## src/rtl/oled_pkg.sv

```systemverilog
// Shared constants and types for the OLED serial receiver: AHB transfer encoding,
// register map offsets, register bit positions and the receive FSM state type.
package oled_pkg;

  localparam logic [1:0] HTRANS_IDLE = 2'b00;

  // Word offsets, i.e. HADDR[3:2]
  localparam logic [1:0] OFF_RXDATA  = 2'd0;
  localparam logic [1:0] OFF_STATUS  = 2'd1;
  localparam logic [1:0] OFF_CONTROL = 2'd2;

  localparam int ST_NOT_EMPTY = 0;
  localparam int ST_FULL      = 1;
  localparam int ST_OVERFLOW  = 2;
  localparam int ST_FRAME_ERR = 3;
  localparam int ST_COUNT     = 4;

  localparam int CTRL_ENABLE  = 0;
  localparam int CTRL_FLUSH   = 1;

  localparam int RX_VALID_BIT = 31;

  typedef enum logic {
    RX_IDLE,
    RX_SHIFT
  } rx_state_t;

endpackage

```

## src/rtl/byte_fifo.sv

```systemverilog
// Small synchronous FIFO with flush. A push into a full FIFO is accepted when a pop
// happens in the same cycle; pointers wrap naturally, count saturates at 0..DEPTH.
module byte_fifo #(
  parameter  int WIDTH = 9,
  parameter  int DEPTH = 4,
  localparam int PTR_W = $clog2(DEPTH),
  localparam int CNT_W = PTR_W + 1
) (
  input  logic             clk,
  input  logic             rst,
  input  logic             push,
  input  logic             pop,
  input  logic             flush,
  input  logic [WIDTH-1:0] din,
  output logic [WIDTH-1:0] dout,
  output logic             full,
  output logic             empty,
  output logic [CNT_W-1:0] count
);

  logic [WIDTH-1:0] mem [DEPTH];
  logic [PTR_W-1:0] wr_ptr;
  logic [PTR_W-1:0] rd_ptr;
  logic             do_push;
  logic             do_pop;

  assign full    = (count == CNT_W'(DEPTH));
  assign empty   = (count == '0);
  assign do_pop  = pop & ~empty;
  assign do_push = push & (~full | do_pop);
  assign dout    = mem[rd_ptr];

  always_ff @(posedge clk or posedge rst) begin
    if (rst) begin
      wr_ptr <= '0;
      rd_ptr <= '0;
      count  <= '0;
    end else if (flush) begin
      wr_ptr <= '0;
      rd_ptr <= '0;
      count  <= '0;
    end else begin
      if (do_push) wr_ptr <= wr_ptr + PTR_W'(1);
      if (do_pop)  rd_ptr <= rd_ptr + PTR_W'(1);
      case ({do_push, do_pop})
        2'b10:   count <= count + CNT_W'(1);
        2'b01:   count <= count - CNT_W'(1);
        default: ;
      endcase
    end
  end

  // NOTE: storage has no reset; empty/count gate every read of stale contents.
  always_ff @(posedge clk) begin
    if (do_push && !flush) mem[wr_ptr] <= din;
  end

endmodule

```

## src/rtl/oled_serial_receiver.sv

```systemverilog
// AHB-Lite slave that deserialises the 4-wire OLED stream (nCS, DnC, SCLK, SDIN) into
// DnC-tagged bytes, queues them in a FIFO and exposes RXDATA/STATUS/CONTROL registers.
module oled_serial_receiver
  import oled_pkg::*;
#(
  parameter int FIFO_DEPTH = 4,
  parameter int CNT_W      = $clog2(FIFO_DEPTH) + 1
) (
  input  logic        HCLK,
  input  logic        HRESET,
  input  logic        HSEL,
  input  logic        HREADY,
  input  logic        HWRITE,
  input  logic [31:0] HADDR,
  input  logic [31:0] HWDATA,
  input  logic [2:0]  HSIZE,
  input  logic [1:0]  HTRANS,
  output logic [31:0] HRDATA,
  output logic        HREADYOUT,
  input  logic        nCS,
  input  logic        DnC,
  input  logic        SCLK,
  input  logic        SDIN
);

  // Serial front end
  logic ncs_q, dnc_q, sclk_q, sclk_qq, sdin_q;
  logic sclk_rise;

  // AHB data phase
  logic       dp_valid;
  logic       dp_write;
  logic [1:0] dp_off;
  logic       dp_end;
  logic       rd_rx, wr_status, wr_control;

  // CSRs
  logic enable;
  logic overflow;
  logic frame_err;
  logic flush;
  logic overflow_set;

  // Receive FSM
  rx_state_t  state;
  logic [7:0] shreg;
  logic [2:0] bitcnt;
  logic       push_q;
  logic [8:0] push_data;
  logic       frame_err_set;

  // FIFO
  logic [8:0]       fifo_dout;
  logic             fifo_full;
  logic             fifo_empty;
  logic [CNT_W-1:0] fifo_count;

  logic unused_bits;

  assign HREADYOUT   = 1'b1;
  assign unused_bits = ^{HSIZE, HADDR[31:4], HADDR[1:0], HWDATA[31:4], shreg[7]};

  // NOTE: every flop is written with <= so all state updates see pre-edge values.
  always_ff @(posedge HCLK or posedge HRESET) begin
    if (HRESET) begin
      ncs_q   <= 1'b1;
      dnc_q   <= 1'b0;
      sclk_q  <= 1'b0;
      sclk_qq <= 1'b0;
      sdin_q  <= 1'b0;
    end else begin
      ncs_q   <= nCS;
      dnc_q   <= DnC;
      sclk_q  <= SCLK;
      sclk_qq <= sclk_q;
      sdin_q  <= SDIN;
    end
  end

  assign sclk_rise = sclk_q & ~sclk_qq;

  // Address phase is captured only while the bus is ready; it then becomes our data phase.
  always_ff @(posedge HCLK or posedge HRESET) begin
    if (HRESET) begin
      dp_valid <= 1'b0;
      dp_write <= 1'b0;
      dp_off   <= '0;
    end else if (HREADY) begin
      dp_valid <= HSEL & (HTRANS != HTRANS_IDLE);
      dp_write <= HWRITE;
      dp_off   <= HADDR[3:2];
    end
  end

  assign dp_end     = dp_valid & HREADY;
  assign rd_rx      = dp_end & ~dp_write & (dp_off == OFF_RXDATA);
  assign wr_status  = dp_end &  dp_write & (dp_off == OFF_STATUS);
  assign wr_control = dp_end &  dp_write & (dp_off == OFF_CONTROL);
  assign flush      = wr_control & HWDATA[CTRL_FLUSH];

  // A flushed push is simply lost; only a genuinely dropped byte raises overflow.
  assign overflow_set = push_q & fifo_full & ~(rd_rx & ~fifo_empty) & ~flush;

  always_ff @(posedge HCLK or posedge HRESET) begin
    if (HRESET) begin
      enable    <= 1'b1;
      overflow  <= 1'b0;
      frame_err <= 1'b0;
    end else begin
      if (wr_control) enable <= HWDATA[CTRL_ENABLE];

      if (overflow_set)                          overflow <= 1'b1;
      else if (wr_status && HWDATA[ST_OVERFLOW]) overflow <= 1'b0;

      if (frame_err_set)                          frame_err <= 1'b1;
      else if (wr_status && HWDATA[ST_FRAME_ERR]) frame_err <= 1'b0;
    end
  end

  // Frames may carry several bytes; bitcnt wraps 7->0 on each completed byte.
  always_ff @(posedge HCLK or posedge HRESET) begin
    if (HRESET) begin
      state         <= RX_IDLE;
      shreg         <= '0;
      bitcnt        <= '0;
      push_q        <= 1'b0;
      push_data     <= '0;
      frame_err_set <= 1'b0;
    end else begin
      push_q        <= 1'b0;
      frame_err_set <= 1'b0;
      case (state)
        RX_IDLE: begin
          bitcnt <= '0;
          if (!ncs_q && enable) state <= RX_SHIFT;
        end
        RX_SHIFT: begin
          if (ncs_q || !enable) begin
            state         <= RX_IDLE;
            bitcnt        <= '0;
            frame_err_set <= ncs_q && enable && (bitcnt != 3'd0);
          end else if (sclk_rise) begin
            shreg  <= {shreg[6:0], sdin_q};
            bitcnt <= bitcnt + 3'd1;
            if (bitcnt == 3'd7) begin
              push_q    <= 1'b1;
              push_data <= {dnc_q, shreg[6:0], sdin_q};
            end
          end
        end
        default: state <= RX_IDLE;
      endcase
    end
  end

  byte_fifo #(
    .WIDTH (9),
    .DEPTH (FIFO_DEPTH)
  ) u_fifo (
    .clk   (HCLK),
    .rst   (HRESET),
    .push  (push_q),
    .pop   (rd_rx),
    .flush (flush),
    .din   (push_data),
    .dout  (fifo_dout),
    .full  (fifo_full),
    .empty (fifo_empty),
    .count (fifo_count)
  );

  // NOTE: default assignment first so no path through the case leaves HRDATA unassigned.
  always_comb begin
    HRDATA = '0;
    if (dp_valid && !dp_write) begin
      case (dp_off)
        OFF_RXDATA: begin
          if (!fifo_empty) begin
            HRDATA[RX_VALID_BIT] = 1'b1;
            HRDATA[8:0]          = fifo_dout;
          end
        end
        OFF_STATUS: begin
          HRDATA[ST_NOT_EMPTY]        = ~fifo_empty;
          HRDATA[ST_FULL]             = fifo_full;
          HRDATA[ST_OVERFLOW]         = overflow;
          HRDATA[ST_FRAME_ERR]        = frame_err;
          HRDATA[ST_COUNT +: CNT_W]   = fifo_count;
        end
        OFF_CONTROL: HRDATA[CTRL_ENABLE] = enable;
        default: ;
      endcase
    end
  end

endmodule
```

## config.mk

```make
export PLATFORM = asap7
export DESIGN_NAME = oled_serial_receiver
export DESIGN_NICKNAME = d
export VERILOG_FILES = /design/src/rtl/oled_pkg.sv /design/src/rtl/byte_fifo.sv /design/src/rtl/oled_serial_receiver.sv
export SDC_FILE = /design/constraint.sdc
export NUM_CORES = 1
export LEC_CHECK = 0
export ABC_AREA = 1
export ABC_CLOCK_PERIOD_IN_PS = 380
export BUFFER_PORTS_ARGS = -buffer_cell BUFx2_ASAP7_75t_R
export CORE_MARGIN = 1
export CORE_UTILIZATION = 53
export CORNER = TC
export CTS_BUF_LIST = BUFx4_ASAP7_75t_R
export DETAILED_ROUTE_END_ITERATION = 8
export PLACE_DENSITY = 0.8
export SLEW_MARGIN = 20
export SYNTH_ARGS = -nofsm -noshare
export SYNTH_HDL_FRONTEND = slang
export SYNTH_HIERARCHICAL = 1
export SYNTH_MINIMUM_KEEP_SIZE = 0
export SYNTH_SLANG_ARGS = --single-unit
export TNS_END_PERCENT = 100
```

## constraint.sdc

```tcl
# times in ps, capacitances in fF
create_clock -name HCLK -period 380 [get_ports HCLK]
set_input_delay 38 -clock HCLK [delete_from_list [all_inputs] [get_ports HCLK]]
set_output_delay 38 -clock HCLK [all_outputs]
set_load 2 [all_outputs]
```

# Word level (Yosys, flattened, before mapping)
# Memories as Yosys holds them, arrays and structs flattened.
# Index checks and enable logic that the tools add are counted.
[totals]
reg_bits = 41
output_inout_bits = 33
latch_bits = 0
elab_cells = 111
memories = 1
ramBits = 36
rom_bits = 0
input_bits = 78
[mem_list]
columns = ["name", "words", "word_bits", "rd", "rd_clocked_by_memory_dff", "wr", "line", "text"]
rows = [
  ["u_fifo.mem", 4, 9, 1, 0, 1, "byte_fifo.sv:21", "logic [WIDTH-1:0] mem [DEPTH];"],
]
[op_classes]
n_reduce_logical = 23
shift = 0
n_lt_le_gt_ge = 0
mul = 0
n_div = 0
eq_ne = 7
mux = 32
n_addsub = 5
bitwise = 23
[op_table]
columns = ["operator", "n"]
rows = [
  ["$mux W9", 2],
  ["$mux W1", 17],
  ["$and A1 B1 Y1", 14],
  ["$pmux W3 S2", 2],
  ["$pmux W6 S2", 1],
  ["$mux W2", 5],
  ["$reduce_bool A2 Y1", 5],
  ["$mux W3", 3],
  ["$not A1 Y1", 8],
  ["$logic_and A1 B1 Y1", 7],
  ["$add A3 B1 Y3 const B", 2],
  ["$eq A3 B3 Y1 const B", 2],
  ["$reduce_bool A3 Y1", 2],
  ["$add A2 B1 Y2 const B", 2],
  ["$eq A2 B1 Y1 const B", 2],
  ["$eq A2 B2 Y1 const B", 2],
  ["$logic_not A1 Y1", 4],
  ["$reduce_and A4 Y1", 1],
  ["$logic_not A3 Y1", 1],
  ["$ne A3 B2 Y1 const B", 1],
  ["$pmux W1 S3", 1],
  ["$reduce_and A3 Y1", 1],
  ["$sub A3 B1 Y3 const B", 1],
  ["$logic_not A2 Y1", 1],
  ["other kinds (3)", 3],
]

# Longest topological paths before layout
[depth]
depth_word = 9
ltp_mapped = 11
ltp_nobuf = 10

# Modules after synthesis
# The synthesis kept the hierarchy.
[by_module_without_submodules]
columns = ["mod", "seq_area_each_um2", "cells_per_inst", "n_inst", "area_per_inst_um2"]
rows = [
  ["byte_fifo", 13.151, 225, 1, 29.699],
  ["oled_serial_receiver", 12.889, 208, 1, 28.941],
]

# Least setup slack after synthesis
# OpenSTA, ideal clock, no wires.
[synth_path]
path_kind = "flip-flop to flip-flop"
start = "register dp_off[1]"
end = "register u_fifo.wr_ptr[1]"
stages_incl_launch_ff = 11
setup_slack_ps = 38.7
path_buffers = 2
setup_time_ps = 20.5
t_required_ps = 359.5
synth_period_minus_slack_ps = 341.3
arrival_ps = 320.8
cell_sequence = "DFFASRHQNx1 INVx1 AND2x2 NAND3x1 INVx1 INVx1 AND3x1 AND2x2 BUFx4f BUFx3 AO221x2"
[synth_between]
word_cells_on_any_way = 10
classes_between = "1 x eq/ne; 1 x mux; 6 x bitwise; 2 x reduce/logical"
[synth_rtl]
columns = ["element", "line", "text"]
rows = [
  ["from (decl)", "oled_serial_receiver.sv:33", "logic [1:0] dp_off;"],
  ["from (signal assigned)", "oled_serial_receiver.sv:91", "dp_off <= HADDR[3:2];"],
  ["$eq A2 B2 Y1 (*)", "oled_serial_receiver.sv:98", "assign wr_control = dp_end & dp_write & (dp_off == OFF_CONTROL);"],
  ["$and A1 B1 Y1 (*)", "oled_serial_receiver.sv:98", ""],
  ["$and A1 B1 Y1 (*)", "oled_serial_receiver.sv:99", "assign flush = wr_control & HWDATA[CTRL_FLUSH];"],
  ["via flush", "oled_serial_receiver.sv:41", "logic flush;"],
  ["$mux W2 or $reduce_bool A2 Y1 (tied branches)", "-", ""],
  ["to (signal assigned)", "byte_fifo.sv:43", "if (do_push) wr_ptr <= wr_ptr + PTR_W'(1);"],
  ["to (decl)", "byte_fifo.sv:22", "logic [PTR_W-1:0] wr_ptr;"],
]
# Mark *: on every way through the listed nets, which the timed path passes. The rest lies on a longest branch.
# A chain may end at the register's enable or synchronous reset.

# Final worst setup path
[layout_path]
start = "register u_fifo.rd_ptr[0]"
end = "output HRDATA[0]"
[layout_between]
elab_chain_len = 4
[layout_lines]
columns = ["element", "line", "text"]
rows = [
  ["from (decl)", "byte_fifo.sv:23", "logic [PTR_W-1:0] rd_ptr;"],
  ["from (signal assigned)", "byte_fifo.sv:44", "if (do_pop) rd_ptr <= rd_ptr + PTR_W'(1);"],
  ["$mem_v2 Z4 W9", "-", ""],
  ["via fifo_dout[0]", "oled_serial_receiver.sv:53", "logic [8:0] fifo_dout;"],
  ["$mux W9", "oled_serial_receiver.sv:178", "if (!fifo_empty) begin"],
  ["$pmux W1 S3", "oled_serial_receiver.sv:176", "case (dp_off)"],
  ["$mux W9", "oled_serial_receiver.sv:175", "if (dp_valid && !dp_write) begin"],
  ["to (decl)", "oled_serial_receiver.sv:18", "output logic [31:0] HRDATA,"],
]
# The timed path passes the listed nets, and every way through them passes these cells.

==> reports/qor.txt <==
Pwr per Cell Area = 8940 nW/µm²
Die W = 12.5 µm
Design Power = 0.582 mW
Area of the mapped netlist = 58.6 µm²
Filler cell count = 537
Simple-gate portion of the synthesized area = 0.246
First-pass GRT wire length = 1470 µm
M4 routed WL = 68 µm
M2 usage = 0.157
Worst slew margin = 0.544
Arr. time, crit path = 317 ps
Routed Antenna Nets = 0
Port Buf Inserts = 26
Num rows = 38
Setup TNS = 0 ps
Crit path time final = 355 ps
Overflow left after global routing = 0
Worst-path clk slew = 24 ps
CTS buffer count = 9
Outcome = finished, final reports clean
Share of layout cells above drive strength 1 = 0.207
CP Class = reg2out
Drt pass-1 iters = 4
Die H = 12.5 µm
Core Area = 107 µm²
Endpoint class of the critical path = primary output
Most frequent cells in the layout = AO21x1 (74), INVx1 (47), NAND2x1 (43)
Post-synthesis compound-gate area fraction = 0.201
GR Util M4 = 0.0250
Slew @ Worst Pin = 146 ps
Post-DP HPWL = 672 µm
Period utilisation layout = 0.934
DR vias/cell = 6.00
RePlAce Congestion = 0.531
Share of the synthesized area in the top cell type = 0.265
Die area = 157 µm²
Vias in the first global route = 3428
Worst Hold Class = in2reg
F_max = 2.82 GHz
Via count = 3580
Most common cell after layout, fill and taps aside = AO21x1
DRC violations left = 0
DP Area = 62.5 µm²
Synth cell types = 32
Layout area overhead = 11.0%
RSZ-0062 raised after global routing = false
Max cap viols = 0
Combinational fraction of design power = 0.334
XOR/XNOR Fraction of Synth Area = 0.00547
Main combinational cell family by area after synthesis = simple AND/OR/NAND/NOR gates
Synthesized flop and latch total = 77
CTS H-tree depth = 3
Layout Nets = 594
Gr usage total = 0.0733
Clock Tree Buf Depth = 2
Skew-Pair Late Insertion Delay = 63 ps
Share of power burned in registers = 0.430
Pin count of the biggest net entering global routing = 24
Sw frac = 0.372
TritonCTS Sinks = 77
WL per Instance = 1.49 µm
Final WL = 892 µm
Largest cells by area after synthesis = DFFASRHQNx1 (27%), DFFHQNx1 (18%), AO21x1 (11%), NAND2x1 (6.4%), NOR2x1 (6.3%)
Worst vdd ir = 4.60 mV
Initial DRC count = 24
GRT Max-Usage Layer = M2
Critical path startpoint category = flop
Gate count after technology mapping = 433
Synthesized area per cell = 0.135 µm²
Yosys warnings = 33
Synthesized-area fraction occupied by adder cells = 0
Final setup vio count = 0
Antenna cells = 0
Initial core utilization = 0.546
NetSw = 0.217 mW
Post-synthesis sequential area ratio = 0.444
# IOs = 111
CTS tree = done
Internal = 0.365 mW
Post-Layout Inst Area = 65.1 µm²
Leakage = 49.0 nW
Count of final hold-check violations = 0
Clock group share of total power = 0.236
Top fanout value on the critical path = 19
Most area-hungry cell type in the Yosys netlist = DFFASRHQNx1
Worst EP required = 342 ps
Root buffer cell = BUFx4
Max Slew Vio Count = 0
M2 wire length = 325 µm
Routed length on M3 = 455 µm
M3 Use GR = 0.153
Clock Skew = 4.17 ps
-- state kept, by name, summed over array words and instances, names as in the netlist, 2 cells and up --
| name | cells |
|---|---|
| u_fifo/mem | 36 |
| bitcnt | 3 |
| push_data | 9 |
| shreg | 7 |
| u_fifo/rd_ptr | 2 |
| dp_off | 2 |
| u_fifo/wr_ptr | 2 |
| u_fifo/count | 3 |
-- synthesized netlist by cell type (all sizes together) --
library cell and instances:
AO21 75, NAND2 54, INV 52, NOR2 47
DFFASRHQN 41, BUF 37, DFFHQN 36, OAI21 25
AND3 16, NAND3 11, OA21 9, AND2 8
AOI21 6, OR3 4, NOR3 2, OA211 2
TIEHI 2, XOR2 2, AO221 1, AOI22 1
OAI22 1, TIELO 1
-- metal layers --
layer,up-vias,share of wire
M7,-,0
M6,0,0
M5,0,0.048
M4,50,0.076
M3,157,0.51
M2,1902,0.36
M1,1471,-
-- power groups by stage --
| stage | logic [mW] | clock network (mW) | registers (mW) |
|---|---|---|---|
| detailed placement | 0.192 | 0 | 0.258 |
| CTS | 0.195 | 0.140 | 0.251 |
| floorplan | 0.174 | 0 | 0.257 |
| global route | 0.205 | 0.147 | 0.252 |
| global placement | 0.191 | 0 | 0.258 |
| finish | 0.194 | 0.137 | 0.250 |
-- metrics by stage --
stage	instances	setup slack (ps)	utilization	hold slack, ps
6_report	597	25.1	0.606	4.07
4_1_cts	596	25.4	0.605	0.180
3_3_place_gp	566	53.5	0.582	43.5
3_5_place_dp	566	50.2	0.582	43.5
2_1_floorplan	494	38.7	-	27.6
5_1_grt	597	14.0	0.606	1.70
-- cells by family (layout without fill, tap and decap cells) --
logic type	Yosys count	in the layout
flip-flops	77	77
AND/OR/NAND/NOR	142	142
XOR/XNOR	2	2
other	3	64
AO/OA/AOI/OAI	120	120
buffers and inverters	89	116
-- final cells by class --
class                           instances  area [µm²]  area share
Multi-Input combinational cell        264        26.5       0.408
Clock buffer                           10        1.02      0.0157
Tie cell                               64        2.80      0.0430
Tap cell                               76        2.22      0.0341
Clock inverter                          6       0.467     0.00717
Inverter                               52        2.41      0.0370
Sequential cell                        77        26.0       0.400
Timing Repair Buffer                   48        3.60      0.0553
-- path summary, 6_finish.rpt --
path                                  start                to  slack [ps]  depth (start not counted)
setup / recovery           u_fifo/rd_ptr[0]         HRDATA[0]          25                          7
hold / removal                    HWDATA[1]          overflow           4                          4
setup reg to reg                   dp_write  u_fifo/mem[1][6]          46                          9
hold reg to reg               frame_err_set         frame_err          50                          1
max in group asynchronous            HRESET      push_data[7]         252                          5
min in group asynchronous            HRESET   u_fifo/count[2]          17                          4
-- worst max-delay path: stages, from the launching register on --
cell and delay (ps):
DFFASRHQNx1 62, INVx1 55, AO21x1 42, AO21x1 24
NAND2x1 14, NAND2x1 13, AOI21x1 13, BUFx2 23
-- timing repair --
action	CTS	global route
endpoints found under the hold margin	24	7
gates resized for setup	0	0
hold buffers	14	1
setup buffers	0	0
endpoints found under the setup margin	0	0
(Power assumes the default switching activity.)
